==> src/rtl/pair_triple_stim_gen_pkg.sv <==
// pair_triple_stim_gen_pkg: shared state encoding, sweep length and golden
// detector function for the pair/triple detector self-test.
package pair_triple_stim_gen_pkg;

   typedef enum logic [1:0] {IDLE, DRIVE, SAMPLE, DONE} state_t;

   localparam int NUM_VECS = 8;

   // Golden detector: output is 1 when at least two of the three inputs are 1.
   function automatic logic majority3(input logic [2:0] v);
      return (v[0] & v[1]) | (v[0] & v[2]) | (v[1] & v[2]);
   endfunction

endpackage

==> src/rtl/pair_triple_stim_gen_ref.sv <==
// pair_triple_ref: combinational golden model of the pair/triple detector.
module pair_triple_ref
   import pair_triple_stim_gen_pkg::*;
(
   input  logic [2:0] vec,
   output logic       expected
);

   assign expected = majority3(vec);

endmodule

==> src/rtl/pair_triple_stim_gen.sv <==
// pair_triple_stim_gen: sweeps all 3-bit detector input vectors, holds each for
// HOLD_CYCLES, samples the detector output and tallies mismatches against the golden model.
module pair_triple_stim_gen
   import pair_triple_stim_gen_pkg::*;
#(
   parameter int HOLD_CYCLES = 2,
   parameter int ERR_W       = 4
) (
   input  logic             clk,
   input  logic             rst_n,
   input  logic             start,
   input  logic             det_in,
   output logic [2:0]       stim,
   output logic             busy,
   output logic             done,
   output logic             pass,
   output logic [ERR_W-1:0] err_count,
   output logic             fail_valid,
   output logic [2:0]       fail_vec
);

   localparam int HW = $clog2(HOLD_CYCLES + 1);
   localparam logic [HW-1:0] HOLD_LOAD = HW'(HOLD_CYCLES - 1);
   localparam logic [2:0] LAST_VEC = 3'(NUM_VECS - 1);

   state_t           state, state_nx;
   logic [2:0]       vec, vec_nx, stim_nx, fail_vec_nx;
   logic [HW-1:0]    hold, hold_nx;
   logic [ERR_W-1:0] err_nx;
   logic             fail_valid_nx, expected;

   pair_triple_ref u_ref (
      .vec      (vec),
      .expected (expected)
   );

   always_ff @(posedge clk or negedge rst_n) begin
      if (!rst_n) begin
         state      <= IDLE;
         vec        <= '0;
         hold       <= '0;
         stim       <= '0;
         err_count  <= '0;
         fail_valid <= 1'b0;
         fail_vec   <= '0;
      end else begin
         state      <= state_nx;
         vec        <= vec_nx;
         hold       <= hold_nx;
         stim       <= stim_nx;
         err_count  <= err_nx;
         fail_valid <= fail_valid_nx;
         fail_vec   <= fail_vec_nx;
      end
   end

   always_comb begin
      state_nx      = state;
      vec_nx        = vec;
      hold_nx       = hold;
      stim_nx       = stim;
      err_nx        = err_count;
      fail_valid_nx = fail_valid;
      fail_vec_nx   = fail_vec;
      case (state)
         IDLE, DONE: begin
            if (start) begin
               state_nx      = DRIVE;
               vec_nx        = '0;
               hold_nx       = HOLD_LOAD;
               stim_nx       = '0;
               err_nx        = '0;
               fail_valid_nx = 1'b0;
               fail_vec_nx   = '0;
            end
         end
         DRIVE: begin
            if (hold == '0) state_nx = SAMPLE;
            else hold_nx = hold - 1'b1;
         end
         SAMPLE: begin
            // Only the first mismatch is latched; the counter saturates instead of wrapping.
            if (det_in != expected) begin
               err_nx = &err_count ? err_count : err_count + 1'b1;
               if (!fail_valid) begin
                  fail_valid_nx = 1'b1;
                  fail_vec_nx   = vec;
               end
            end
            if (vec == LAST_VEC) begin
               state_nx = DONE;
               stim_nx  = '0;
            end else begin
               state_nx = DRIVE;
               vec_nx   = vec + 3'd1;
               stim_nx  = vec + 3'd1;
               hold_nx  = HOLD_LOAD;
            end
         end
         default: state_nx = IDLE;
      endcase
   end

   assign busy = (state == DRIVE) || (state == SAMPLE);
   assign done = (state == DONE);
   assign pass = done && (err_count == '0);

endmodule

==> config.mk <==
export PLATFORM = ihp-sg13g2
export DESIGN_NAME = pair_triple_stim_gen
export DESIGN_NICKNAME = d
export VERILOG_FILES = /design/src/rtl/pair_triple_stim_gen_pkg.sv /design/src/rtl/pair_triple_stim_gen_ref.sv /design/src/rtl/pair_triple_stim_gen.sv
export SDC_FILE = /design/constraint.sdc
export NUM_CORES = 1
export LEC_CHECK = 0
export ABC_AREA = 1
export CAP_MARGIN = 15
export CORE_UTILIZATION = 37
export DETAILED_ROUTE_END_ITERATION = 10
export DONT_BUFFER_PORTS = 1
export GPL_TIMING_DRIVEN = 0
export HOLD_SLACK_MARGIN = 0.15
export PLACE_DENSITY = 0.51
export SLEW_MARGIN = 25
export SYNTH_ARGS = -nofsm -noshare
export SYNTH_HDL_FRONTEND = slang
export SYNTH_HIERARCHICAL = 1
export SYNTH_SLANG_ARGS = --single-unit
export TNS_END_PERCENT = 30
==> constraint.sdc <==
create_clock -name clk -period 1 [get_ports clk]
set_input_delay 0.1 -clock clk [delete_from_list [all_inputs] [get_ports clk]]
set_output_delay 0.1 -clock clk [all_outputs]
set_load 0.005 [all_outputs]
## Word-level counts from Yosys, hierarchy flattened

Index checks and enable logic that the tools add are counted.

| cells by class | value |
|---|---|
| $add $sub $neg | 3 |
| eq/ne operators | 12 |
| muxes and demuxes | 22 |
| bitwise operators | 5 |
| reduce and logical (&&, ||, !) cells | 15 |

Operators with widths:

| operator | number |
|---|---|
| 3-bit case mux with 2 select lines | 3 |
| 3-bit two-way mux | 5 |
| 2-bit != test (second input constant) | 7 |
| 4-bit two-way mux | 3 |
| 2-bit case mux with 3 select lines | 2 |
| 4-bit AND reduction | 3 |
| 2-bit two-way mux | 5 |
| 3-bit AND reduction | 3 |
| 4-bit case mux with 2 select lines | 1 |
| 4-bit by 1-bit adder with 4-bit output (second input constant) | 1 |
| 2-bit equality test (second input constant) | 2 |
| 2-bit logical NOT | 2 |
| 4-bit logical NOT | 1 |
| 2-bit AND reduction | 2 |
| 3-bit by 1-bit adder with 3-bit output (second input constant) | 1 |
| 1-bit bitwise AND | 3 |
| 3-bit equality test (second input constant) | 1 |
| 2-bit by 1-bit equality test with 1-bit output (second input constant) | 1 |
| 1-bit two-way mux | 2 |
| 1-bit bitwise OR | 2 |
| 1-bit case mux with 2 select lines | 1 |
| 2-bit nonzero test | 1 |
| 2-bit OR reduction | 1 |
| 2-bit by 1-bit subtractor with 2-bit output (second input constant) | 1 |
| 3 further kinds | 3 |

| word-level totals | value |
|---|---|
| register bits after elaboration | 18 |
| bits of input ports | 4 |
| output and inout port bits | 14 |

## Logic depth before layout (Yosys ltp)

Gate-level depths: netlist (run 1).

| depth | value |
|---|---|
| depth after elaboration | 6 |
| depth in mapped cells | 9 |
| mapped depth without buffers | 9 |

## Cells and area by module

The synthesis (run 1) kept the hierarchy.

Modules (own cells, without submodules):

| module | times used | cells an instance | area an instance (um^2) | seq. area each (um^2) |
|---|---|---|---|---|
| pair_triple_stim_gen | 1 | 120 | 1711.0 | 881.8 |
| pair_triple_ref | 1 | 4 | 32.7 | 0.0 |

## Least setup slack after synthesis (run 1)

OpenSTA, ideal clock, no wires.

| timing path | value |
|---|---|
| kind | register to register |
| start point | register vec[1] |
| end point | register err_count[0] |
| arrival | 0.702 ns |
| path slack | 0.180 ns |
| cell stages (with the launch flop) | 9 |
| path buffers | 0 |
| cells stage by stage | dfrbpq_1 > nand2_2 > a21oi_1 > inv_1 > nand2_1 > nand3_1 > nand3_1 > nand2_1 > nand2_1 |

| between the ends | value |
|---|---|
| word-level cells in the longest chain between the ends | 6 |
| elaborated cells between the ends (all ways) | 7 |
| classes of those cells | 2 x eq/ne; 4 x bitwise; 1 x reduce/logical |

Ends and longest elaborated chain:

| element | line | text |
|---|---|---|
| from (decl) | pair_triple_stim_gen.sv:27 | `logic [2:0] vec, vec_nx, stim_nx, fail_vec_nx;` |
| from (signal assigned) | pair_triple_stim_gen.sv:48 | `vec <= vec_nx;` |
| 1-bit bitwise AND | pair_triple_stim_gen_pkg.sv:11 | `return (v[0] & v[1]) \| (v[0] & v[2]) \| (v[1] & v[2]);` |
| 1-bit bitwise OR | pair_triple_stim_gen_pkg.sv:11 |  |
| 1-bit bitwise OR * | pair_triple_stim_gen_pkg.sv:11 |  |
| net expected | pair_triple_stim_gen.sv:30 | `logic fail_valid_nx, expected;` |
| 1-bit != test * | pair_triple_stim_gen.sv:83 | `if (det_in != expected) begin` |
| 2-bit != test (no source line) * | n/a |  |
| 4-bit AND reduction (no source line) * | n/a |  |
| to (signal assigned) | pair_triple_stim_gen.sv:51 | `err_count <= err_nx;` |
| to (decl) | pair_triple_stim_gen.sv:17 | `output logic [ERR_W-1:0] err_count,` |

Mark *: on every way through the listed nets, which the timed path passes. The rest lies on a longest branch.
A chain may end at the register's enable or synchronous reset.

## Worst setup path in the final report (run 1)

| timing path | value |
|---|---|
| start point | register vec[1] |
| end point | register err_count[1] |

Same word-level chain as after synthesis.

==> out/qor.csv, run 1 <==
metric,value,unit
status,"finished, final reports clean",
post-synth top area share,50.57,%
Peak Freq,1065,MHz
reg2reg path depth,8,
max-fanout violation count,0,
io pins,18,
RR Endpoint,err_count[1]$_DFFE_PN0P_,
fin util,45.36,%
sequential share of power,55.6,%
Leakage,156.8,nW
Critical Path Start Type,flip-flop,
DR pass1 iterations,2,
share of cells above drive strength 1,23.08,%
total die area,10740,µm²
vias in the first global route,802,
path category of the worst min-delay check,input pin to flip-flop,
Pwr Total,2.442,mW
Final nets,147,
Core Area,4380,µm²
NetSw,0.7402,mW
hpwl dp,2111,µm
# rows,17,
critical path startpoint,vec[1]$_DFFE_PN0P_,
commonest cells in the netlist,"33 x nand2_1, 18 x dfrbpq_1, 16 x nor2_1, 15 x inv_1, 11 x o21ai_1",
DR iter-0 viols,31,
number of max-cap violations,0,
"Top cell by count, worst path",nand2_1,
Clock Latency Late Sink,0.20,ns
slowest cell on the critical path,dfrbpq_2,
CTS Buf Count,5,
reg2reg start,vec[1]$_DFFE_PN0P_,
Setup crit end kind,flip-flop,
tapcell count,0,
total of warnings raised by yosys,4,
Cells after Synth,124,
critical path class,flip-flop to flip-flop,
fill count,278,
VDD IR-drop max,8.337,mV
Fin Clk Skew,0.01306,ns
Synth Register Bits,18,
final hold violation count,0,
"CP delay by family, top",simple AND/OR/NAND/NOR gates,
# H-tree levels,2,
final setup vio count,0,
TritonCTS clock tree,done,
final worst path period need,0.9391,ns
crit path DAT,1.01,ns
initial core utilization,39.81,%
CTS max path bufs,2,
antenna violations before repair,0,
Rel. slew slack,90.76,%
Main synth FF type,dfrbpq_1,
Internal Power,1.701,mW
Tightest Pin Transition,0.2316,ns
Inserted Diodes,0,
"area leader, netlist",dfrbpq_1,
first-pass GRT wire length,4730,µm
switching share of power,30.31,%
final period utilization,93.91,%
max incr delay on CP,0.22,ns
Avg Synthesized Cell Area,14.06,µm²
Clock Tree Root,buf_2,
drt wl/cell,20.85,µm
FF-to-FF setup slack,0.06,ns
Post-Synthesis Cell Area,1744,µm²
Overflow after GRT,0,
GRT Overall Usage,4.142,%
Worst-path clk slew,0.06,ns
area grow syn2layout,13.94,%
logic gate share of total power,33.6,%
HP Start,det_in,
antenna-violating nets left,0,
post-synthesis sequential area ratio,50.57,%
Yosys cell types,17,
Final Max Tran Viols,0,
placer congestion estimate,0.4760,
largest net degree at the start of global routing,19,
Fin Setup TNS,0,ns
DR DRC count,0,
CP Buf/Inv Count,1,
worst path required time,1.08,ns
most common cell in the netlist,nand2_1,
worst-path cell chain,"nand2_2, a21oi_2, nand2_1, nand3_1, buf_1, nand3_1, nand2_1, nand2_1",
clock share of power,10.8,%
syn_nets,128,
hold path depth,6,
die width,103.6,µm
Hold Path End,err_count[2]$_DFFE_PN0P_,
crit-path max FO,4,
PortBufs,0,
clock sink count,18,
die height,103.6,µm
largest cells by area after synthesis,"dfrbpq_1 51%, nand2_1 14%, nor2_1 6.7%",
Vias/cell,5.343,
final WL,2982,µm
vias,764,
PD cells,1229,nW/µm²
[layout by cell type (no fill, tap or decap), types with 2 or more instances in the layout]
cell type and instances:
a21oi_1 3, a21oi_2 2, buf_1 7, buf_2 6, dfrbpq_1 14, dfrbpq_2 4
dlygate4sd3_1 2, inv_1 17, nand2_1 32, nand2_2 8, nand3_1 9, nor2_1 11
nor2_2 7, nor2b_1 2, o21ai_1 11
[worst min-delay path, delay by kind of cell]
kind             cells  cell delay (ns)
AND/OR/NAND/NOR      6             0.30
[registers in the layout, summed over array words and instances (netlist names)]
signal and count:
err_count 4, fail_valid 1, fail_vec 3, hold 2
state 2, stim 3, vec 3
[through the flow]
step / hold WS [ns] / cell area (µm²) / instances / setup WS [ns]
after floorplan: 0.1970 / 1744 / 124 / 0.1798
after global placement: 0.2040 / 1744 / 124 / 0.06223
after detailed placement: 0.2059 / 1751 / 125 / -0.09252
after CTS: 0.2383 / 1863 / 136 / 0.0009336
after global routing: 0.2608 / 1987 / 143 / -0.01603
final: 0.2300 / 1987 / 143 / 0.06091
[final cells by class]
type | instances | area [µm²] | area share [%]
sequential | 18 | 889.1 | 44.75
inverter | 17 | 99.79 | 5.023
buffer | 1 | 23.59 | 1.187
clock buffer | 5 | 45.36 | 2.283
multi-input combinational | 88 | 765.7 | 38.54
timing repair buffer | 12 | 152.4 | 7.671
clock inverter | 2 | 10.89 | 0.5479
[kinds of logic (layout without fill, tap and decap cells)]
logic type	count (synthesis)	after routing	share of synthesized area, %
AO/OA/AOI/OAI	16	16	8.637
flip-flops	18	18	50.57
AND/OR/NAND/NOR	72	72	33.71
buffers and inverters	18	37	7.076
[power groups by stage]
stage	Combinational [mW]	Clock [mW]	Sequential [mW]
final	0.820	0.265	1.36
after global routing	0.938	0.310	1.38
after CTS	0.706	0.279	1.36
after detailed placement	0.649	0	1.38
after global placement	0.636	0	1.38
after floorplan	0.515	0	1.35
[layer usage]
layer	share of wire, %	wire, µm	vias up	global-route usage, %
Metal1	-	-	439	-
Metal2	52	1539	323	9.745
Metal3	48	1436	2	7.133
Metal4	0.20	6	0	0
Metal5	0	0	-	0
[worst max-delay path by stage]
stage | end | depth (start not counted)
6_report | err_count[1]$_DFFE_PN0P_ | 8
4_1_cts | err_count[0]$_DFFE_PN0P_ | 8
5_1_grt | fail_vec[1]$_DFFE_PN0P_ | 8
3_5_place_dp | err_count[2]$_DFFE_PN0P_ | 9
2_1_floorplan | err_count[0]$_DFFE_PN0P_ | 8
3_3_place_gp | err_count[2]$_DFFE_PN0P_ | 8
[repair_timing]
| item | 4_1_cts | 5_1_grt |
|---|---|---|
| gates resized for setup | 4 | 12 |
| endpoints found under the setup margin | 12 | 12 |
| hold buffers | 2 | 0 |
| pin swaps | 0 | 8 |
| setup buffers | 2 | 5 |
| endpoints found under the hold margin | 27 | 0 |
(Power assumes the default switching activity.)
==> run 2, diff against run 1 <==
CELL_PAD_IN_SITES_DETAIL_PLACEMENT = 0   (was default)
CELL_PAD_IN_SITES_GLOBAL_PLACEMENT = 1   (was default)
PLACE_DENSITY = 0.63   (was 0.51)
RECOVER_POWER = 25   (was default)
==> run 2 against run 1 <==
Register-to-register slack worse by 0.02 ns. First-iteration DRC count stayed put. Die area stayed put. Sequential power hardly changed. Highest routed layer unchanged. Routed wire length is 10% higher. Combinational power hardly changed. Critical path depth is 1 lower. Sequential cell count stayed put. Design area is 0.37% higher. Largest power group unchanged. Largest cell class unchanged. Non-clock buffer count is 3 higher. Utilization is 0.17 points higher. Count of clock-buffer cells in the layout stayed put.
==> out/qor.csv, run 2 (synthesized netlist as in run 1, its figures left out) <==
metric,value,unit,change
Tightest Pin Transition,0.1524,ns,-0.07925 ns
fill count,280,,+0.72%
crit-path max FO,6,,+2
Worst-path clk slew,0.06,ns,about the same
unrepaired setup endpoints after global routing,true,,
most frequent cells in the layout,"33 x nand2_1, 17 x inv_1, 14 x nor2_1",,
GRT Overall Usage,4.357,%,+0.21 points
first-pass GRT wire length,4989,µm,+5.5%
Vias/cell,5.685,,+6.4%
setup ws final,0.04354,ns,-0.01737 ns
clock sink count,18,,unchanged
Final Max Tran Viols,0,,unchanged
path category of the worst min-delay check,input pin to flip-flop,,
Rel. slew slack,93.92,%,+3.2 points
initial core utilization,39.81,%,unchanged
area grow syn2layout,14.36,%,
Critical Path Start Type,flip-flop,,
die height,103.6,µm,unchanged
Core Area,4380,µm²,unchanged
crit path DAT,1.03,ns,+0.02 ns
Clock Tree Root,buf_2,,
final WL,3293,µm,+10%
DR pass1 iterations,4,,+2
"commonest non-fill, non-tap cell in the layout",nand2_1,,
final setup vio count,0,,unchanged
final worst path period need,0.9565,ns,+0.01737 ns
reg2reg path depth,7,,-1
share of cells above drive strength 1,21.92,%,-1.2 points
Final nets,150,,+2.0%
Overflow after GRT,0,,unchanged
Leakage,154.9,nW,-1.2%
DR iter-0 viols,31,,unchanged
Peak Freq,1046,MHz,-1.8%
Fin Clk Skew,0.006983,ns,-0.006076 ns
# H-tree levels,2,,unchanged
CTS max path bufs,2,,unchanged
vias in the first global route,804,,+0.25%
vias,830,,+8.6%
PortBufs,0,,unchanged
Biggest register,err_count,,
placer congestion estimate,0.4609,,-3.2%
worst path required time,1.07,ns,about the same
critical path class,flip-flop to flip-flop,,
DP Worst Slack,-0.1023,ns,-0.009792 ns
Setup crit end kind,flip-flop,,
number of max-cap violations,0,,unchanged
VDD IR-drop max,7.476,mV,-10%
largest net degree at the start of global routing,19,,unchanged
CTS Buf Count,5,,unchanged
hpwl dp,2241,µm,+6.2%
final hold violation count,0,,unchanged
max-fanout violation count,0,,unchanged
Inserted Diodes,0,,unchanged
status,"finished, final reports clean",,
antenna violations before repair,0,,unchanged
PD cells,1232,nW/µm²,+0.23%
TritonCTS clock tree,done,,
area of the multi-input gates,751.2,µm²,-1.9%
io pins,18,,unchanged
Pwr Total,2.456,mW,+0.59%
final period utilization,95.65,%,+1.7 points
DR DRC count,0,,unchanged
tapcell count,0,,unchanged
die width,103.6,µm,unchanged
# rows,17,,unchanged
total die area,10740,µm²,unchanged
drt wl/cell,22.55,µm,+8.2%
hold path depth,3,,-3
Clock Latency Late Sink,0.19,ns,about the same
antenna-violating nets left,0,,unchanged
Register Area,890.9,µm²,+0.20%
max reg flops,4,,unchanged
run 2: final cells by class:
type | instances | area share (%)
plain buffers | 1 | 1.183
repair buffers | 15 | 8.644
flip-flops and latches | 18 | 44.68
inverters | 17 | 5.005
clock inverters | 2 | 0.5459
clock buffers | 5 | 2.275
multi-input cells | 88 | 37.67
run 2: where the power goes:
group	total (mW)	internal [mW]	switching, mW
clock	0.270	0.105	0.164
sequential	1.37	1.25	0.113
combinational	0.820	0.337	0.484
total	2.46	1.70	0.761
run 2: critical path, cell delays in order (launching register included):
cell and delay [ns]:
dfrbpq_2 0.21, buf_1 0.07, nor2_2 0.11, buf_2 0.12
a21oi_2 0.05, nor2_2 0.13, nand3_1 0.09, nand2_1 0.04
run 2: metrics by stage:
step                TNS, ns  instances  hold WS, ns  cell area [µm²]  utilization [%]
floorplan                 0        124       0.1970             1744                -
global placement          0        124       0.2036             1744            39.81
detailed placement  -0.7331        125       0.2063             1751            39.98
CTS                       0        134       0.1510             1851            42.25
global route        -0.2279        146       0.1692             1994            45.53
finish                    0        146       0.1569             1994            45.53
run 2: worst paths after layout:
path / from / endpoint / slack, ns
min reg2reg: hold[1]$_DFFE_PN0P_ / hold[1]$_DFFE_PN0P_ / 0.28
max reg2reg: state[0]$_DFFE_PN0P_ / err_count[0]$_DFFE_PN0P_ / 0.04
max: state[0]$_DFFE_PN0P_ / err_count[0]$_DFFE_PN0P_ / 0.04
max in group asynchronous: rst_n / fail_valid$_DFFE_PN0P_ / 0.13
min: start / stim[0]$_DFFE_PN0P_ / 0.16
min in group asynchronous: rst_n / stim[1]$_DFFE_PN0P_ / 0.48
run 2: routing by layer:
layer,share of wire (%),wire length (µm),track usage (%),vias up
Metal5,0,0,0,-
Metal4,1.7,55,0,0
Metal3,45,1491,7.235,15
Metal2,53,1747,10.61,372
Metal1,-,-,-,443
run 2: repair_timing:
action	CTS	global route
pin swaps	0	7
resized for setup	4	10
setup buffers	0	10
hold endpoints to repair	24	0
endpoints found under the setup margin	12	21
hold buffers	2	0
==> run 3, diff against run 2 <==
ABC_AREA = 0   (was 1)
PLACE_DENSITY = 0.62   (was 0.63)
==> run 3 against run 2 <==
The flow now finishes with violations (setup timing). Via count is 3.9% higher. Count of clock-buffer cells in the layout unchanged. Die area is 2.1% higher. Register-to-register slack got worse by 0.08 ns. Critical path depth is the same. Power up 9.1%. Sequential power about the same. Largest cell class unchanged.
==> out/qor.csv, run 3 <==
metric,value,unit,change
Max Used Layer,Metal4,,
Vias/cell,6.246,,+9.9%
clock share of power,10.1,%,-0.9 points
Tightest Pin Transition,0.2453,ns,+0.09290 ns
DR WL Metal3,1678,µm,+13%
Finished Layout Cells,138,,-5.5%
Overflow after GRT,0,,unchanged
Peak Freq,963.3,MHz,-7.9%
final hold violation count,0,,unchanged
DR iter-0 viols,79,,+150%
worst path required time,1.08,ns,about the same
Clock Tree Root,buf_2,,
setup ws final,-0.03812,ns,-0.08166 ns
DR pass1 iterations,6,,+2
critical path startpoint,vec[2]$_DFFE_PN0P_,,
total of warnings raised by yosys,4,,unchanged
Final Max Tran Viols,0,,unchanged
max reg flops,4,,unchanged
Final nets,142,,-5.3%
DR DRC count,0,,unchanged
first-pass GRT wire length,5652,µm,+13%
final period utilization,103.8,%,+8.2 points
most frequent cells in the layout,"18 x nand2_1, 15 x o21ai_1, 15 x dfrbpq_1",,
most common cell in the netlist,nand2_1,,
die height,104.7,µm,+1.0%
failing checks,setup timing,,
Inst Count DP,120,,-4.0%
Inserted Diodes,0,,unchanged
Pwr Total,2.680,mW,+9.1%
Fin Setup TNS,-0.1359,ns,-0.1359 ns
tapcell count,0,,unchanged
Rel. slew slack,90.22,%,-3.7 points
NetSw,0.7610,mW,about the same
post-synth top area share,49.04,%,-1.5 points
final worst path period need,1.038,ns,+0.08166 ns
critical path class,flip-flop to flip-flop,,
Worst-path clk slew,0.06,ns,about the same
Leakage,170.6,nW,+10%
area of the multi-input gates,845.5,µm²,+13%
Internal Power,1.919,mW,+13%
switching share of power,28.39,%,-2.6 points
path category of the worst min-delay check,input pin to flip-flop,,
Critical Path Start Type,flip-flop,,
final WL,3663,µm,+11%
Yosys cell types,27,,+10
post-synthesis sequential area ratio,49.04,%,-1.5 points
antenna-violating nets left,0,,unchanged
Main synth FF type,dfrbpq_1,,
GRT Overall Usage,4.899,%,+0.54 points
logic gate share of total power,38.3,%,+4.9 points
share of cells above drive strength 1,17.39,%,-4.5 points
CTS max path bufs,2,,unchanged
"area leader, netlist",dfrbpq_1,,
max-fanout violation count,0,,unchanged
largest net degree at the start of global routing,19,,unchanged
VDD IR-drop max,8.759,mV,+17%
Post-Synthesis Cell Area,1798,µm²,+3.1%
fin util,46.26,%,+0.73 points
reg2reg start,vec[2]$_DFFE_PN0P_,,
initial core utilization,38.23,%,-1.6 points
Clock Latency Late Sink,0.20,ns,about the same
# H-tree levels,2,,unchanged
Metal4 wire length,44,µm,-20%
WHS,0.2335,ns,+0.07664 ns
commonest cells in the netlist,"19 x nand2_1, 18 x dfrbpq_1, 15 x o21ai_1, 10 x nand2b_1, 7 x and2_1",,
Cells after Synth,114,,-8.1%
sequential share of power,51.7,%,-3.9 points
Register Area,887.2,µm²,-0.41%
WL Metal2,1940,µm,+11%
vias in the first global route,847,,+5.3%
status,"finished, violations left",,
hpwl dp,2389,µm,+6.6%
placer congestion estimate,0.4972,,+7.9%
final setup vio count,5,,+5
"commonest non-fill, non-tap cell in the layout",nand2_1,,
Avg Synthesized Cell Area,15.77,µm²,+12%
HP Start,det_in,,
clock sink count,18,,unchanged
TritonCTS clock tree,done,,
unrepaired setup endpoints after global routing,true,,
vias,862,,+3.9%
largest cells by area after synthesis,"dfrbpq_1 49%, nand2_1 7.7%, o21ai_1 7.6%",,
PD cells,1232,nW/µm²,about the same
Setup crit end kind,flip-flop,,
Core Area,4703,µm²,+7.4%
Fin Clk Skew,0.01136,ns,+0.004375 ns
total die area,10960,µm²,+2.1%
area grow syn2layout,20.99,%,
fill count,289,,+3.2%
Synth Register Bits,18,,unchanged
syn_nets,118,,-7.8%
crit-path max FO,3,,-3
PortBufs,0,,unchanged
io pins,18,,unchanged
Biggest register,err_count,,
antenna violations before repair,0,,unchanged
# rows,18,,+1
CTS Buf Count,5,,unchanged
drt wl/cell,26.54,µm,+18%
number of max-cap violations,0,,unchanged
crit path DAT,1.11,ns,+0.08 ns
die width,104.7,µm,+1.0%
[run 3: cell count changes in the layout (fill, tap and decap cells not counted), moves of 4 or more]
cell      delta
nor2_1      -14
inv_1        -9
nand2b_1     +9
and2_1       +7
nand2_2      -6
a21o_1       +4
nand2_1     -15
nand3_1      -8
o21ai_1      +4
[run 3: metrics by stage]
stage / cell area [µm²] / worst slack, ns
after floorplan: 1798 / 0.02827
after global placement: 1798 / -0.1340
after detailed placement: 1842 / -0.2012
after CTS: 2099 / -0.05439
after global routing: 2175 / -0.1370
final: 2175 / -0.03812
[run 3: path summary, 6_finish.rpt]
kind | slack (ns) | cells past startpoint | endpoint
setup reg to reg | -0.04 | 7 | fail_vec[1]$_DFFE_PN0P_
hold / removal | 0.23 | 4 | fail_vec[2]$_DFFE_PN0P_
hold reg to reg | 0.30 | 2 | hold[1]$_DFFE_PN0P_
setup / recovery | -0.04 | 7 | fail_vec[1]$_DFFE_PN0P_
max in group asynchronous | 0.14 | 3 | stim[1]$_DFFE_PN0P_
min in group asynchronous | 0.54 | 2 | vec[2]$_DFFE_PN0P_
[run 3: power groups by stage]
| stage | Clock, mW | Combinational [mW] | Sequential, mW |
|---|---|---|---|
| 3_3_place_gp | 0 | 0.692 | 1.41 |
| 2_1_floorplan | 0 | 0.574 | 1.37 |
| 3_5_place_dp | 0 | 0.740 | 1.40 |
| 4_1_cts | 0.282 | 0.993 | 1.39 |
| 5_1_grt | 0.319 | 1.13 | 1.41 |
| 6_report | 0.270 | 1.03 | 1.38 |
[run 3: logic make-up (layout without fill, tap and decap cells)]
kind of cell / Yosys count / in the layout / share of synthesized area (%)
AO/OA/AOI/OAI: 31 / 31 / 17.65
XOR/XNOR: 5 / 5 / 4.037
buffers and inverters: 10 / 34 / 4.844
flip-flops: 18 / 18 / 49.04
multiplexers: 1 / 1 / 1.009
AND/OR/NAND/NOR: 49 / 49 / 23.41
[run 3: what timing repair did]
item                       4_1_cts  5_1_grt
hold endpoints to repair        21        0
setup endpoints to repair       18       14
hold buffers                     3        0
gates resized for setup         20        4
setup buffers                    1        4
pin swaps                        8        8
[run 3: critical path, cell delays in order, from the launching register on]
cell and delay (ns):
dfrbpq_2 0.22, buf_8 0.08, a21oi_2 0.05, nor2_2 0.08
xnor2_1 0.11, nor3_1 0.06, o21ai_1 0.17, a21o_1 0.15
[run 3: cell type report]
class	count	area share (%)
Clock inverter	2	0.5004
Sequential cell	18	40.78
Inverter	6	1.501
Timing Repair Buffer	17	12.01
Clock buffer	5	2.085
Buffer	4	4.254
Multi-Input combinational cell	86	38.87
[run 3: layer usage]
layer / track usage, % / vias to the layer above
Metal1: - / 442
Metal3: 7.916 / 22
Metal4: 0 / 0
Metal5: 0 / -
Metal2: 12.23 / 398
